### config.mk
export PLATFORM = ihp-sg13g2
export DESIGN_NAME = snake_head_ctl
export DESIGN_NICKNAME = d
export VERILOG_FILES = /design/src/rtl/snake_pkg.sv /design/src/rtl/snake_tick_gen.sv /design/src/rtl/snake_head_ctl.sv
export SDC_FILE = /design/constraint.sdc
export NUM_CORES = 1
export LEC_CHECK = 0
export ABC_AREA = 1
export BUFFER_PORTS_ARGS = -buffer_cell sg13g2_buf_2
export CAP_MARGIN = 30
export CORE_UTILIZATION = 63
export DETAILED_ROUTE_END_ITERATION = 8
export PLACE_DENSITY = 0.88
export SYNTH_ARGS = -nofsm -noshare
export SYNTH_HDL_FRONTEND = slang
export SYNTH_HIERARCHICAL = 1
export SYNTH_SLANG_ARGS = --single-unit
### constraint.sdc
create_clock -name pclk -period 5.1 [get_ports pclk]
set_input_delay 0 -clock pclk [delete_from_list [all_inputs] [get_ports pclk]]
set_output_delay 0 -clock pclk [all_outputs]
set_load 0.005 [all_outputs]
### src/rtl/snake_pkg.sv
// snake_pkg: direction/state encodings, playfield bounds and start position shared with draw stages.
package snake_pkg;
    typedef enum logic [1:0] {DIR_RIGHT = 2'd0, DIR_UP = 2'd1, DIR_LEFT = 2'd2, DIR_DOWN = 2'd3} dir_t;
    typedef enum logic [1:0] {ST_IDLE = 2'd0, ST_RUN = 2'd1, ST_OVER = 2'd2} state_t;
    localparam int GRID_X_MIN   = 13;
    localparam int GRID_X_MAX   = 50;
    localparam int GRID_Y_MIN   = 15;
    localparam int GRID_Y_MAX   = 32;
    localparam int GRID_X_START = 31;
    localparam int GRID_Y_START = 23;
    localparam int TICK_FRAMES_DEF = 8;
endpackage

### src/rtl/snake_tick_gen.sv
// snake_tick_gen: vsync rising-edge detect and frame divider producing a 1-cycle step_tick.
module snake_tick_gen #(
    parameter int TICK_FRAMES = 8
) (
    input  logic pclk,
    input  logic rst,
    input  logic vsync_in,
    input  logic en,
    input  logic clr,
    output logic step_tick
);
    localparam int CW = TICK_FRAMES > 1 ? $clog2(TICK_FRAMES) : 1;
    logic          vs_d;
    logic [CW-1:0] cnt;
    logic          tick, last;
    assign tick      = vsync_in & ~vs_d;
    assign last      = cnt == CW'(TICK_FRAMES - 1);
    assign step_tick = en & tick & last;
    always_ff @(posedge pclk) begin
        if (rst) begin
            vs_d <= 1'b0;
            cnt  <= '0;
        end else begin
            vs_d <= vsync_in;
            if (clr)
                cnt <= '0;
            else if (en && tick)
                cnt <= last ? '0 : cnt + CW'(1);
        end
    end
endmodule

### src/rtl/snake_head_ctl.sv
// snake_head_ctl: game FSM, direction filter and head datapath stepped once per TICK_FRAMES frames.
// Define SNAKE_WRAP_EN to make walls wrap around instead of ending the game.
module snake_head_ctl
    import snake_pkg::*;
#(
    parameter int TICK_FRAMES = TICK_FRAMES_DEF,
    parameter int X_MIN       = GRID_X_MIN,
    parameter int X_MAX       = GRID_X_MAX,
    parameter int Y_MIN       = GRID_Y_MIN,
    parameter int Y_MAX       = GRID_Y_MAX,
    parameter int X_START     = GRID_X_START,
    parameter int Y_START     = GRID_Y_START
) (
    input  logic        pclk,
    input  logic        rst,
    input  logic        vsync_in,
    input  logic        start,
    input  logic        dir_valid,
    input  logic [1:0]  dir_req,
    output logic [9:0]  head_x_grid,
    output logic [9:0]  head_y_grid,
    output logic [1:0]  dir_out,
    output logic        step_strobe,
    output logic        game_over,
    output logic [1:0]  state_out,
    output logic [15:0] move_cnt
);
    state_t      state, state_n;
    dir_t        dir, dir_n, pend, pend_n;
    logic [9:0]  hx, hy, hx_n, hy_n, nx, ny, wx, wy;
    logic [15:0] mc, mc_n;
    logic        strobe_n, step_tick, go, ok;
    assign go = start & (state != ST_RUN);
    snake_tick_gen #(.TICK_FRAMES(TICK_FRAMES)) u_tick (
        .pclk(pclk), .rst(rst), .vsync_in(vsync_in),
        .en(state == ST_RUN), .clr(go), .step_tick(step_tick)
    );
    // Candidate next head; moving left/up from 0 wraps to 1023, which is out of range anyway.
    assign nx = pend == DIR_RIGHT ? hx + 10'd1 : pend == DIR_LEFT ? hx - 10'd1 : hx;
    assign ny = pend == DIR_DOWN  ? hy + 10'd1 : pend == DIR_UP   ? hy - 10'd1 : hy;
`ifdef SNAKE_WRAP_EN
    assign wx = nx > 10'(X_MAX) ? 10'(X_MIN) : nx < 10'(X_MIN) ? 10'(X_MAX) : nx;
    assign wy = ny > 10'(Y_MAX) ? 10'(Y_MIN) : ny < 10'(Y_MIN) ? 10'(Y_MAX) : ny;
    assign ok = 1'b1;
`else
    assign wx = nx;
    assign wy = ny;
    assign ok = nx >= 10'(X_MIN) && nx <= 10'(X_MAX) && ny >= 10'(Y_MIN) && ny <= 10'(Y_MAX);
`endif
    always_comb begin
        state_n  = state;
        dir_n    = dir;
        pend_n   = pend;
        hx_n     = hx;
        hy_n     = hy;
        mc_n     = mc;
        strobe_n = 1'b0;
        if (go) begin
            state_n = ST_RUN;
            dir_n   = DIR_RIGHT;
            pend_n  = DIR_RIGHT;
            hx_n    = 10'(X_START);
            hy_n    = 10'(Y_START);
            mc_n    = '0;
        end else if (state == ST_RUN) begin
            // Requests are filtered against the committed direction, not the pending one.
            if (dir_valid && dir_req != (dir ^ 2'd2))
                pend_n = dir_t'(dir_req);
            if (step_tick) begin
                dir_n = pend;
                if (ok) begin
                    hx_n     = wx;
                    hy_n     = wy;
                    strobe_n = 1'b1;
                    mc_n     = mc == 16'hFFFF ? mc : mc + 16'd1;
                end else begin
                    state_n = ST_OVER;
                end
            end
        end
    end
    always_ff @(posedge pclk) begin
        if (rst) begin
            state       <= ST_IDLE;
            dir         <= DIR_RIGHT;
            pend        <= DIR_RIGHT;
            hx          <= 10'(X_START);
            hy          <= 10'(Y_START);
            mc          <= '0;
            step_strobe <= 1'b0;
        end else begin
            state       <= state_n;
            dir         <= dir_n;
            pend        <= pend_n;
            hx          <= hx_n;
            hy          <= hy_n;
            mc          <= mc_n;
            step_strobe <= strobe_n;
        end
    end
    assign head_x_grid = hx;
    assign head_y_grid = hy;
    assign dir_out     = dir;
    assign state_out   = state;
    assign game_over   = state == ST_OVER;
    assign move_cnt    = mc;
endmodule

=== Yosys cells after proc, flatten, opt, wreduce, memory -nomap -nowiden ===
Cells that the tools add are included.

* Bits in registers: 47
* Word-level logic and storage cells: 66
* Input port bits: 7
* Output and inout bits: 42

* Bitwise gates (word level): 10
* Reductions and logical operators: 16
* Magnitude comparators: 4
* Mux-type cells: 10
* Equality and inequality tests: 10
* $add $sub $neg: 6

{| class="wikitable"
|+ Operator list
! kind !! count
|-
| 10-bit two-way mux || 4
|-
| 10-bit by 1-bit adder with 10-bit output (second input constant) || 2
|-
| 10-bit by 4-bit >= comparator with 1-bit output (second input constant) || 2
|-
| 10-bit by 6-bit <= comparator with 1-bit output (second input constant) || 2
|-
| 10-bit by 1-bit subtractor with 10-bit output (second input constant) || 2
|-
| 16-bit by 1-bit adder with 16-bit output (second input constant) || 1
|-
| 16-bit equality test (second input constant) || 1
|-
| 3-bit AND reduction || 3
|-
| 2-bit equality test (second input constant) || 3
|-
| 1-bit NOT || 6
|-
| 1-bit logical AND || 5
|-
| 1-bit two-way mux || 5
|-
| 1-bit AND || 4
|-
| 2-bit by 1-bit equality test with 1-bit output (second input constant) || 2
|-
| 2-bit AND reduction || 2
|-
| 4-bit AND reduction || 1
|-
| 2-bit nonzero test || 2
|-
| 4-bit OR reduction || 1
|-
| 3-bit by 1-bit adder with 3-bit output (second input constant) || 1
|-
| 3-bit equality test (second input constant) || 1
|-
| 3-bit two-way mux || 1
|-
| 2-bit logical NOT || 1
|-
| 2-bit by 1-bit inequality test with 1-bit output (second input constant) || 1
|-
| 2-bit inequality test || 1
|-
| 2 further kinds || 2
|}

=== Logic depth before layout (Yosys ltp) ===
Gate-level depths: netlist (run 1).

* Word-level depth: 11
* Gate-level depth with buffers: 20
* Mapped depth without buffers: 18

=== Modules after synthesis ===
Netlist (run 1), hierarchy kept.

{| class="wikitable"
|+ Modules (own cells, without submodules)
! module !! cells each !! area each (um^2) !! seq. area each (um^2) !! times used
|-
| snake_head_ctl || 410 || 5181.9 || 2106.5 || 1
|-
| snake_tick_gen || 24 || 362.9 || 196.0 || 1
|}

=== Worst setup path after synthesis (run 1) ===
No wires, ideal clock.

* Kind: register to register
* Start: register pend[0]
* End: register mc[15], in the netlist move_cnt[15]
* Cell stages (with the launch flop): 16
* Data required time: 4.974 ns
* Buffers on the path: 2
* Arrival time: 1.564 ns
* Setup slack: 3.410 ns
* Setup time: 0.126 ns
* Period minus slack after synthesis: 1.690 ns
* Cells stage by stage: dfrbpq_1 buf_16 nor2_2 nand2_2 nor2_2 nand3_1 nand2_1 xnor2_1 nand2_1 nand2b_1 nor2_2 nand2_2 nor3_2 buf_8 nand3_1 a21oi_1

* Longest elaborated chain between the ends: 8
* Elaborated cells between the ends (all ways): 16
* Classes of those cells: order compare (4); eq/ne (3); mux (4); reduce/logical (5)

{| class="wikitable"
|+ Ends and longest elaborated chain
! item !! RTL line !! source
|-
| from (decl) || snake_head_ctl.sv:29 || <nowiki>dir_t dir, dir_n, pend, pend_n;</nowiki>
|-
| from (signal assigned) || snake_head_ctl.sv:94 || <nowiki>pend <= pend_n;</nowiki>
|-
| 2-bit equality test || snake_head_ctl.sv:39 || <nowiki>assign nx = pend == DIR_RIGHT ? hx + 10'd1 : pend == DIR_LEFT ? hx - 10'd1 : hx;</nowiki>
|-
| 10-bit two-way mux (2 in series) || snake_head_ctl.sv:39 ||
|-
| 10-bit by 4-bit >= comparator with 1-bit output or 10-bit by 6-bit <= comparator with 1-bit output (tied branches) || snake_head_ctl.sv:48 || <nowiki>assign ok = nx >= 10'(X_MIN) && nx <= 10'(X_MAX) && ny >= 10'(Y_MIN) && ny <= 10'(Y_MAX);</nowiki>
|-
| 1-bit logical AND (2 in series) || snake_head_ctl.sv:48 ||
|-
| 1-bit logical AND (*) || snake_head_ctl.sv:48 ||
|-
| 4-bit AND reduction (no line) (*) || - ||
|-
| to (signal assigned) || snake_head_ctl.sv:97 || <nowiki>mc <= mc_n;</nowiki>
|-
| to (decl) || snake_head_ctl.sv:31 || <nowiki>logic [15:0] mc, mc_n;</nowiki>
|}

Mark *: on every way between the ends. The rest lies on a longest branch, timed or not.
A chain may end at the register's enable or synchronous reset.

=== Worst setup path after layout (run 1) ===
Same ends and word-level chain as after synthesis.

==> results of run 1 <==
-- cells by family after synthesis --
group | after synthesis | share of synthesized area [%]
buf+inv | 64 | 8.05
xor+xnor | 17 | 4.45
flops | 47 | 41.5
other cells | 2 | 0.262
simple gates | 257 | 38.0
compound gates | 47 | 7.69
-- sequential cells by signal (all words and copies together), names as in the netlist --
signal       flops
pend             2
head_x_grid     10
step_strobe      1
head_y_grid     10
move_cnt        16
dir_out          2
u_tick/vs_d      1
state_out        2
u_tick/cnt       3
-- synthesized netlist by cell type --
| cell | count | area, sq um |
|---|---|---|
| nand2_1 | 107 | 777 |
| inv_1 | 51 | 278 |
| nor2_1 | 51 | 370 |
| dfrbpq_1 | 47 | 2300 |
| nand3_1 | 38 | 345 |
| a21oi_1 | 33 | 299 |
| nor2b_1 | 19 | 172 |
| o21ai_1 | 14 | 127 |
| nand2_2 | 12 | 131 |
| xnor2_1 | 12 | 174 |
| nor3_1 | 8 | 72.6 |
| buf_1 | 5 | 36.3 |
| nand2b_1 | 5 | 45.4 |
| nand4_1 | 5 | 54.4 |
| nor2_2 | 5 | 54.4 |
| xor2_1 | 5 | 72.6 |
| inv_2 | 3 | 21.8 |
| and2_1 | 2 | 18.1 |
| buf_2 | 2 | 18.1 |
| buf_8 | 2 | 47.2 |
| nor3_2 | 2 | 32.7 |
| tiehi | 2 | 14.5 |
| buf_16 | 1 | 45.4 |
| nand3b_1 | 1 | 12.7 |
| nor2b_2 | 1 | 12.7 |
| nor4_1 | 1 | 10.9 |
-- timing repair --
item / CTS / global route
endpoints found under the hold margin: 4 / 0
hold buffers: 3 / 0
resized for setup: 0 / 0
-- per-stage QoR --
stage / setup slack [ns] / power (uW) / utilization, %
final: 2.82 / 666 / 76.1
after global routing: 2.55 / 689 / 76.1
after CTS: 2.83 / 671 / 76.1
after detailed placement: 2.90 / 528 / 73.9
after global placement: 2.98 / 527 / 73.9
after floorplan: 3.41 / 521 / -
-- final cells by class --
type                            count  area share (%)
Multi-Input combinational cell    321            43.2
Tie cell                           47            5.30
Sequential cell                    47            35.8
Inverter                           54            4.65
Clock inverter                      1          0.0846
Clock buffer                        9            2.03
Timing Repair Buffer               63            8.89
-- routing by layer --
metal	vias up	track usage [%]	share of wire, %
Metal3	78	13.0	41
Metal4	2	0.0862	4.7
Metal2	1293	23.3	53
Metal5	-	0	0.34
Metal1	1570	-	-
-- worst max-delay path, cell delays in order (launching register included) --
cell      delay (ns)
dfrbpq_1        0.24
buf_1           0.17
nand2_1         0.13
inv_2           0.08
nand2_1         0.08
nand2_1         0.05
xnor2_1         0.13
nand2_1         0.07
nor2_1          0.08
nand3_1         0.09
nand2_1         0.06
nand2b_1        0.07
nor2_2          0.06
nand2_2         0.06
nor3_2          0.18
buf_1           0.18
buf_1           0.20
nand3_1         0.12
a21oi_1         0.09
-- power by group through the flow --
stage	clock network, uW	registers [uW]	logic [uW]
CTS	149	490	32.9
finish	142	490	33.8
global placement	0	496	30.7
floorplan	0	496	25.2
global route	161	489	38.4
detailed placement	0	496	31.4
-- worst min path at each step --
stage / endpoint / slack [ns] / cells after the start
floorplan: u_tick/vs_d / 0.05 / 1
global placement: u_tick/vs_d / 0.15 / 2
detailed placement: u_tick/vs_d / 0.15 / 2
CTS: pend[1] / 0.005 / 3
global route: pend[1] / 0.02 / 3
finish: pend[1] / 0.03 / 3
==> reports/results.ini, run 1 <==
[sta]
slew_violations=0
final.period_utilization_pct=44.7
slew-limit-headroom_pct=89.4
fin_crit_ns=2.28
clock_skew_ns=0.00715
tns_ns=0
worstMarginPinSlew_ns=0.265
drv_fanout=0
hold_ws_ns=0.0265
max_freq_mhz=438
setup-violations-final=0
rsz0062_at_grt=no
hold_viol=0

[global_routing]
antenna_found_initial=0
grt_max_degree=9
gr-usage-all-layers_pct=8.78
grt_pass1_wl_um=16400
gr-total-overflow=0
grt_pass1_vias=2860

[final_layout]
fill_cells=407
drive_gt1_share_pct=14.8
fin_nets=550
multiInputGateArea_sq_mm=0.00278
mostFrequentLayoutCells=nand2_1, inv_1, nor2_1, buf_2
instances_no_fill=542
diodes=0
final_common_cell=nand2_1
areaGrowthSynthToFinish_pct=16.0
seq_area_sq_mm=0.00230
fin_area_sq_mm=0.00643

[detailed_routing]
wl_per_cell_um=18.5
route.antenna.remaining_nets=0
firstDrtPassIters=4
drc=0
drtIter0Drc=184
wl_um=10000
post_drt_via_cell_ratio=5.43
drt-metal2-wl_um=5350
wl_metal4_um=471
vias=2943
wl_metal3_um=4150

[pwr]
pwr-share-clk_pct=21.4
p_leak_uw=0.154
pwr-share-seq_pct=73.5
p_sw_share_pct=15.0
ir_drop_uv=1030
p_switching_uw=99.6
comb_power_share_pct=5.1
p_int_uw=566
p_per_area_mw_per_mm2=104

[clock_network]
worstSkewPairLatency_ns=0.23
cts-root-buf=buf_4
cts_inserted_buffers=9
cts_sinks=47
cts_tree=built
clkTransAtPathRegs_ns=0.05
cts_setup_buffers=0
cts.path.max_buffers=2
ctsHtreeMaxLevel=3

[setup_path]
reg2reg_to=move_cnt[15]
rr_worst_depth=18
endpoint_kind=flop
reg2reg_from=pend[0]
critPathLaunch=pend[0]
worstSetupPathType=reg -> reg
crit_required_ns=5.20
ff2ff_setup_slack_ns=2.82
cp-endpoint=move_cnt[15]
critical_path.max_fanout=8
crit_arrival_ns=2.38
startpoint_type=flop

[placed_design]
place_inst=529
hpwl_um=8090
place_congestion=0.479
place_area_sq_mm=0.00625
io_buffers=48

[floorplan]
tap_cells=0
io_pins=49
initial_core_util_pct=65.6
die_h_um=129
die_w_um=129
core_sq_mm=0.00845
num_rows=24
die-area_sq_mm=0.0166

[hold_path]
hp-start=dir_req[1]
hold_class=in -> reg

[outcome]
status=finished, final reports clean

[synthesis]
ys_ff_latch=47
syn_avg_cell_area_sq_um=12.8
synthCells=434
synth.distinct_cells=26
netlist_area_sq_mm=0.00554
yosysWarnings=4
seq_area_frac_synth_pct=41.5

[job]
cap_violations=0

(Power assumes the default switching activity.)
==> inputs of run 2 (changes only) <==
--- a/config.mk
+++ b/config.mk
@@ -8,9 +8,9 @@
 export ABC_AREA = 1
 export BUFFER_PORTS_ARGS = -buffer_cell sg13g2_buf_2
 export CAP_MARGIN = 30
-export CORE_UTILIZATION = 63
+export CORE_UTILIZATION = 58
 export DETAILED_ROUTE_END_ITERATION = 8
-export PLACE_DENSITY = 0.88
+export PLACE_DENSITY = 0.82
 export SYNTH_ARGS = -nofsm -noshare
 export SYNTH_HDL_FRONTEND = slang
 export SYNTH_HIERARCHICAL = 1
==> constraint.sdc (replaced) <==
create_clock -name pclk -period 2.1 [get_ports pclk]
set_input_delay 0 -clock pclk [delete_from_list [all_inputs] [get_ports pclk]]
set_output_delay 0 -clock pclk [all_outputs]
set_load 0.005 [all_outputs]
==> run 2 against run 1 <==
  * Via count increased by 0.14%
  * Sequential cell count unchanged
  * Maximum frequency grew 18%
  * Sequential power rose by 140%
  * Highest routed layer unchanged
  * Die area rose by 6.2%
  * Sequential share of layout area shrank 1.2 points
  * Hold slack worse by 0.013 ns
  * Final area is 3.8% higher
  * Register-to-register slack lost 2.6 ns
  * Combinational power rose to 2.7 times the previous value
  * Largest cell class unchanged
  * Worst setup slack worse by 2.6 ns
  * Clock power up 150%
==> reports/results.ini, run 2 (synthesis gave the netlist of run 1 again) <==
[setup_path]
critical_path.max_fanout=7  ; -1
cp_common_cell=nand2_2
crit_arrival_ns=2.03  ; -0.35 ns
worstSetupPathType=reg -> reg
critPathMaxStageDelay_ns=0.26  ; +0.02 ns
crit_required_ns=2.20  ; -3.00 ns
worstPathCellList=nand3_1 > nor2_2 > nand3_1 > nor2_2 > nand2_2 > nand2_2 > nand2_2 > nand2_2 > nand2_2 > nor2_1 > nand3_1 > buf_4 > nor3_2 > buf_1 > inv_1 > o21ai_1
slowest_stage=dfrbpq_1
endpoint_kind=flop
startpoint_type=flop

[global_routing]
gr-usage-all-layers_pct=8.04  ; -0.74 points
grt_pass1_wl_um=16500  ; +0.88%
gr-total-overflow=0  ; unchanged
grt_pass1_vias=2929  ; +2.4%
antenna_found_initial=0  ; unchanged
grt_max_degree=9  ; unchanged

[floorplan]
die_w_um=133  ; +3.1%
initial_core_util_pct=60.2  ; -5.4 points
die-area_sq_mm=0.0176  ; +6.2%
tap_cells=0  ; unchanged
core_sq_mm=0.00921  ; +9.0%
io_pins=49  ; unchanged
num_rows=25  ; +4.2%
die_h_um=133  ; +3.1%

[sta]
fin_crit_ns=1.93  ; -0.352 ns
setup-violations-final=0  ; unchanged
hold_ws_ns=0.0130  ; -0.0135 ns
slew_violations=0  ; unchanged
slew-limit-headroom_pct=90.2  ; +0.76 points
final.period_utilization_pct=91.9  ; +47 points
clock_skew_ns=0.00972  ; +0.00257 ns
hold_viol=0  ; unchanged
drv_fanout=0  ; unchanged
tns_ns=0  ; unchanged
max_freq_mhz=518  ; +18%
worstMarginPinSlew_ns=0.246  ; -0.0190 ns

[detailed_routing]
drt-metal2-wl_um=5380  ; +0.52%
post_drt_via_cell_ratio=5.27  ; -2.9%
wl_metal4_um=395  ; -16%
route.antenna.remaining_nets=0  ; unchanged
vias=2947  ; +0.14%
wl_um=10100  ; +0.82%
drc=0  ; unchanged
wl_metal3_um=4290  ; +3.3%
drtIter0Drc=130  ; -29%
wl_per_cell_um=18.1  ; -2.2%
firstDrtPassIters=4  ; unchanged

[outcome]
status=finished, final reports clean

[placed_design]
place_congestion=0.521  ; +8.8%
io_buffers=48  ; unchanged
hpwl_um=7870  ; -2.6%

[final_layout]
fill_cells=441  ; +8.4%
final_common_cell=nand2_1
final_core_util_pct=72.5  ; -3.7 points
seq_area_sq_mm=0.00231  ; +0.24%
areaGrowthSynthToFinish_pct=20.4
largest_register_ffs=16  ; unchanged
drive_gt1_share_pct=17.9  ; +3.1 points
multiInputGateArea_sq_mm=0.00282  ; +1.4%
diodes=0  ; unchanged
fin_nets=567  ; +3.1%
mostFrequentLayoutCells=nand2_1, buf_2, inv_1, nor2_1, tiehi

[clock_network]
cts.path.max_buffers=2  ; unchanged
cts_inserted_buffers=9  ; unchanged
cts-root-buf=buf_4
cts_tree=built
worstSkewPairLatency_ns=0.23  ; about the same
ctsHtreeMaxLevel=3  ; unchanged
cts_sinks=47  ; unchanged
clkTransAtPathRegs_ns=0.05  ; about the same

[job]
cap_violations=0  ; unchanged

[pwr]
p_per_area_mw_per_mm2=245  ; +140%
p_leak_uw=0.193  ; +25%
ir_drop_uv=2060  ; +100%

[hold_path]
hold_class=in -> reg

## run 2: cell count changes in the layout (fill, tap and decap cells not counted), moves of 2 or more
cell and delta:
nor3_1 -2, buf_8 +2, buf_1 +7, buf_2 +4
nor2_1 -3, dfrbpq_2 +3, nor3_2 +2, dfrbpq_1 -3
buf_4 +3, nor2_2 +3
## run 2: cell type report
class | count | share of cell area [%]
clock buffers | 9 | 1.96
clock inverters | 1 | 0.0816
inverters | 54 | 4.51
multi-input cells | 321 | 42.3
flip-flops and latches | 47 | 34.6
tie cells | 47 | 5.11
repair buffers | 80 | 11.5
## run 2: metal layers
layer | vias up | GRT usage (%) | share of wire (%)
Metal1 | 1605 | - | -
Metal2 | 1267 | 20.4 | 53
Metal3 | 73 | 12.7 | 42
Metal4 | 2 | 0 | 3.9
Metal5 | - | 0 | 0.28
## run 2: per-stage QoR
step / cell area (sq um) / worst slack (ns) / instances / power, uW
final: 6670 / 0.170 / 559 / 1630
after floorplan: 5870 / 0.410 / 479 / 1270
after detailed placement: 6320 / 0.0494 / 536 / 1280
after CTS: 6520 / 0.0160 / 550 / 1640
after global placement: 6320 / 0.0927 / 536 / 1280
after global routing: 6670 / -0.0319 / 559 / 1690
## run 2: power by group
part	internal, uW	total (uW)	switching (uW)
combinational	34.2	89.6	55.3
clock	159	354	195
sequential	1190	1190	2.75
## run 2: final timing paths
check,start,to,slack [ns],cells after the start
worst max-delay path,head_x_grid[1],head_y_grid[0],0.17,16
worst min-delay path,dir_valid,pend[1],0.01,3
worst max register to register,head_x_grid[1],head_y_grid[0],0.17,16
worst min register to register,u_tick/cnt[1],u_tick/cnt[1],0.29,2
## run 2: critical path, delay by kind of cell, from the launching register on
family,cells,cell delay (ns)
buf+inv,3,0.33
compound gates,1,0.09
flops,1,0.26
simple gates,12,1.12
## run 2: repair_timing
| action | in CTS | in global routing |
|---|---|---|
| setup buffers | 0 | 10 |
| hold buffers | 4 | 0 |
| resized for setup | 0 | 17 |
| hold endpoints to repair | 5 | 0 |
| setup endpoints to repair | 0 | 28 |
==> inputs of run 3 (changes only) <==
--- a/config.mk
+++ b/config.mk
@@ -5,12 +5,12 @@
 export SDC_FILE = /design/constraint.sdc
 export NUM_CORES = 1
 export LEC_CHECK = 0
-export ABC_AREA = 1
 export BUFFER_PORTS_ARGS = -buffer_cell sg13g2_buf_2
 export CAP_MARGIN = 30
-export CORE_UTILIZATION = 58
+export CORE_UTILIZATION = 60
+export CTS_BUF_LIST = sg13g2_buf_2 sg13g2_buf_4 sg13g2_buf_8
 export DETAILED_ROUTE_END_ITERATION = 8
-export PLACE_DENSITY = 0.82
+export PLACE_DENSITY = 0.84
 export SYNTH_ARGS = -nofsm -noshare
 export SYNTH_HDL_FRONTEND = slang
 export SYNTH_HIERARCHICAL = 1
==> constraint.sdc (replaced) <==
create_clock -name pclk -period 2.2 [get_ports pclk]
set_input_delay 0 -clock pclk [delete_from_list [all_inputs] [get_ports pclk]]
set_output_delay 0 -clock pclk [all_outputs]
set_load 0.005 [all_outputs]
==> run 3 against run 2 <==
  * Critical path type unchanged
  * Register-to-register slack better by 0.06 ns
  * Synthesized cell count is 9.9% lower
  * Hold slack better by 0.025 ns
  * Routed wire length is 21% higher
  * Sequential share of layout area is 0.94 points lower
  * Via count is 12% higher
  * Die area is 1.6% higher
  * Highest routed layer is now Metal4
==> reports/results.ini, run 3 <==
[pwr]
p_int_uw=1300  ; -5.5%
pwr-share-clk_pct=22.1  ; +0.4 points
p_sw_share_pct=14.8  ; -0.73 points
ir_drop_uv=2060  ; -0.11%
power.total_uw=1530  ; -6.3%
p_switching_uw=226  ; -11%
p_per_area_mw_per_mm2=224  ; -8.6%
p_leak_uw=0.180  ; -6.4%
pwr-share-seq_pct=74.0  ; +1.2 points
comb_power_share_pct=3.8  ; -1.7 points

[global_routing]
antenna_found_initial=0  ; unchanged
grtUsagemetal4_pct=0  ; unchanged
gr-total-overflow=0  ; unchanged
use_metal2_pct=25.7  ; +5.3 points
use_metal3_pct=13.6  ; +0.91 points
grt_pass1_vias=3086  ; +5.4%
busiest_layer=Metal2
gr-usage-all-layers_pct=9.45  ; +1.4 points
grt_max_degree=9  ; unchanged
grt_pass1_wl_um=19600  ; +18%

[final_layout]
mostFrequentLayoutCells=buf_2, dfrbpq_1, tiehi, buf_1, a21oi_1
multiInputGateArea_sq_mm=0.00312  ; +11%
drive_gt1_share_pct=14.0  ; -3.9 points
areaGrowthSynthToFinish_pct=16.8
largest_register_ffs=16  ; unchanged
final_common_cell=buf_2
diodes=0  ; unchanged
fin_nets=522  ; -7.9%
fill_cells=467  ; +5.9%
fin_area_sq_mm=0.00684  ; +2.6%
final_core_util_pct=73.6  ; +1.1 points
seq_area_sq_mm=0.00230  ; -0.24%

[setup_path]
endpoint_kind=flop
worstPathCellList=nor2b_1 > nand3b_1 > nor3_2 > and2_1 > and2_1 > buf_1 > buf_1 > nand2_1 > nor4_1 > mux2_1
worstSetupPathType=reg -> reg
ff2ff_setup_slack_ns=0.23  ; +0.06 ns
critical_path.top_delay_family=simple AND/OR/NAND/NOR gates
crit_arrival_ns=2.09  ; +0.06 ns
slowest_stage=nor2b_1
critical_path.max_fanout=8  ; +1
path_buf_inv=2  ; -1
crit_required_ns=2.31  ; +0.11 ns
critPathMaxStageDelay_ns=0.23  ; -0.03 ns
startpoint_type=flop

[clock_network]
clkTransAtPathRegs_ns=0.05  ; about the same
worstSkewPairLatency_ns=0.23  ; about the same
cts.path.max_buffers=2  ; unchanged
cts_tree=built
ctsHtreeMaxLevel=3  ; unchanged
cts-root-buf=buf_4
cts_sinks=47  ; unchanged
cts_inserted_buffers=9  ; unchanged
cts_resized=0  ; unchanged

[detailed_routing]
route.antenna.remaining_nets=0  ; unchanged
drtIter0Drc=241  ; +85%
post_drt_via_cell_ratio=6.39  ; +21%
wl_um=12200  ; +21%
drc=0  ; unchanged
wl_per_cell_um=23.7  ; +31%
vias=3286  ; +12%
firstDrtPassIters=5  ; +1

[floorplan]
die-area_sq_mm=0.0179  ; +1.6%
num_rows=25  ; unchanged
die_h_um=134  ; +0.78%
tap_cells=0  ; unchanged
core_sq_mm=0.00930  ; +0.99%
initial_core_util_pct=63.0  ; +2.8 points
io_pins=49  ; unchanged
die_w_um=134  ; +0.78%

[hold_path]
hold_class=in -> reg

[synthesis]
synthCells=391  ; -9.9%
synth.distinct_cells=33  ; +27%
yosys.area.top_type=dfrbpq_1
synthFlopType=dfrbpq_1
yosysMostFrequentCell=dfrbpq_1
synth_top_area_share_pct=39.3  ; -2.2 points
netlist_area_sq_mm=0.00586  ; +5.7%
syn_avg_cell_area_sq_um=15.0  ; +17%
yosys-top-cells-area=dfrbpq_1, nand4_1, a21oi_1, o21ai_1, nand3b_1
yosysWarnings=4  ; unchanged
ys_ff_latch=47  ; unchanged
synth_commonest_cells=dfrbpq_1, a21oi_1, o21ai_1, nand4_1, nor2_1
seq_area_frac_synth_pct=39.3  ; -2.2 points

[sta]
max_freq_mhz=506  ; -2.2%
tns_ns=0  ; unchanged
final.period_utilization_pct=89.7  ; -2.2 points
drv_fanout=0  ; unchanged
slew-limit-headroom_pct=85.6  ; -4.6 points
rsz0062_at_grt=no
hold_viol=0  ; unchanged
fin_crit_ns=1.97  ; +0.0443 ns
setup-violations-final=0  ; unchanged
slew_violations=0  ; unchanged
clock_skew_ns=0.00797  ; -0.00175 ns
worstMarginPinSlew_ns=0.362  ; +0.116 ns

[outcome]
status=finished, final reports clean

[placed_design]
place_congestion=0.490  ; -5.8%
hpwl_um=9440  ; +20%
io_buffers=48  ; unchanged
place_area_sq_mm=0.00658  ; +4.2%

[job]
cap_violations=0  ; unchanged

run 3: changes by cell type in the layout (fill, tap and decap cells not counted), moves of 17 or more:
cell,previous run,this run
inv_1,51,18
buf_1,19,40
nand3_1,38,11
and2_1,2,20
nor2_1,48,25
nand2_1,107,20
nand4_1,5,27
nor4_1,0,17
run 3: area by class of cell:
class	count	share of cell area (%)
clock buffers	9	1.91
clock inverters	1	0.0795
inverters	17	1.35
multi-input cells	296	45.6
flip-flops and latches	47	33.6
tie cells	47	4.98
repair buffers	97	12.4
run 3: timing repair:
action                     4_1_cts  5_1_grt
hold endpoints to repair         5        0
hold buffers                     5        0
setup buffers                    0        5
setup endpoints to repair        0       17
run 3: metal layers:
layer	part of all wire, %	wire length [um]
Metal3	41	4970
Metal5	0	0
Metal4	5.3	645
Metal2	54	6550
run 3: worst register-to-register path: cells and delay by family, from the launching register on:
family / cells / stage delay (ns)
buffers and inverters: 2 / 0.33
DFF: 1 / 0.21
muxes: 1 / 0.21
and+or+nand+nor: 7 / 1.10
run 3: stage by stage:
stage | hold slack, ns | cells | setup slack (ns)
5_1_grt | 0.0295 | 514 | 0.0675
3_3_place_gp | 0.162 | 494 | 0.231
3_5_place_dp | 0.170 | 494 | 0.197
6_report | 0.0375 | 514 | 0.226
2_1_floorplan | 0.0528 | 436 | 0.496
4_1_cts | 0.0240 | 509 | 0.163
run 3: kinds of logic (layout without fill, tap and decap cells):
family	Yosys count	after routing	synth area share (%)
muxes	11	11	3.41
AOI/OAI and AO/OA	72	72	11.7
other	2	47	0.248
and+or+nand+nor	207	207	36.7
xor gates and xnor gates	6	6	1.49
buffers and inverters	46	124	7.15
DFF	47	47	39.3
run 3: final timing paths:
path,start,end,cells past startpoint
worst min-delay path,dir_valid,pend[0],5
worst min register to register,u_tick/cnt[1],u_tick/cnt[1],2
worst max register to register,state_out[0],move_cnt[0],10
worst max-delay path,state_out[0],move_cnt[0],10
run 3: power groups by stage:
stage | Clock (uW) | Combinational [uW] | Sequential, uW
after floorplan | 0 | 35.9 | 1150
after global placement | 0 | 48.7 | 1150
after detailed placement | 0 | 50.2 | 1150
after CTS | 349 | 55.8 | 1130
after global routing | 380 | 65.7 | 1130
final | 339 | 58.9 | 1130
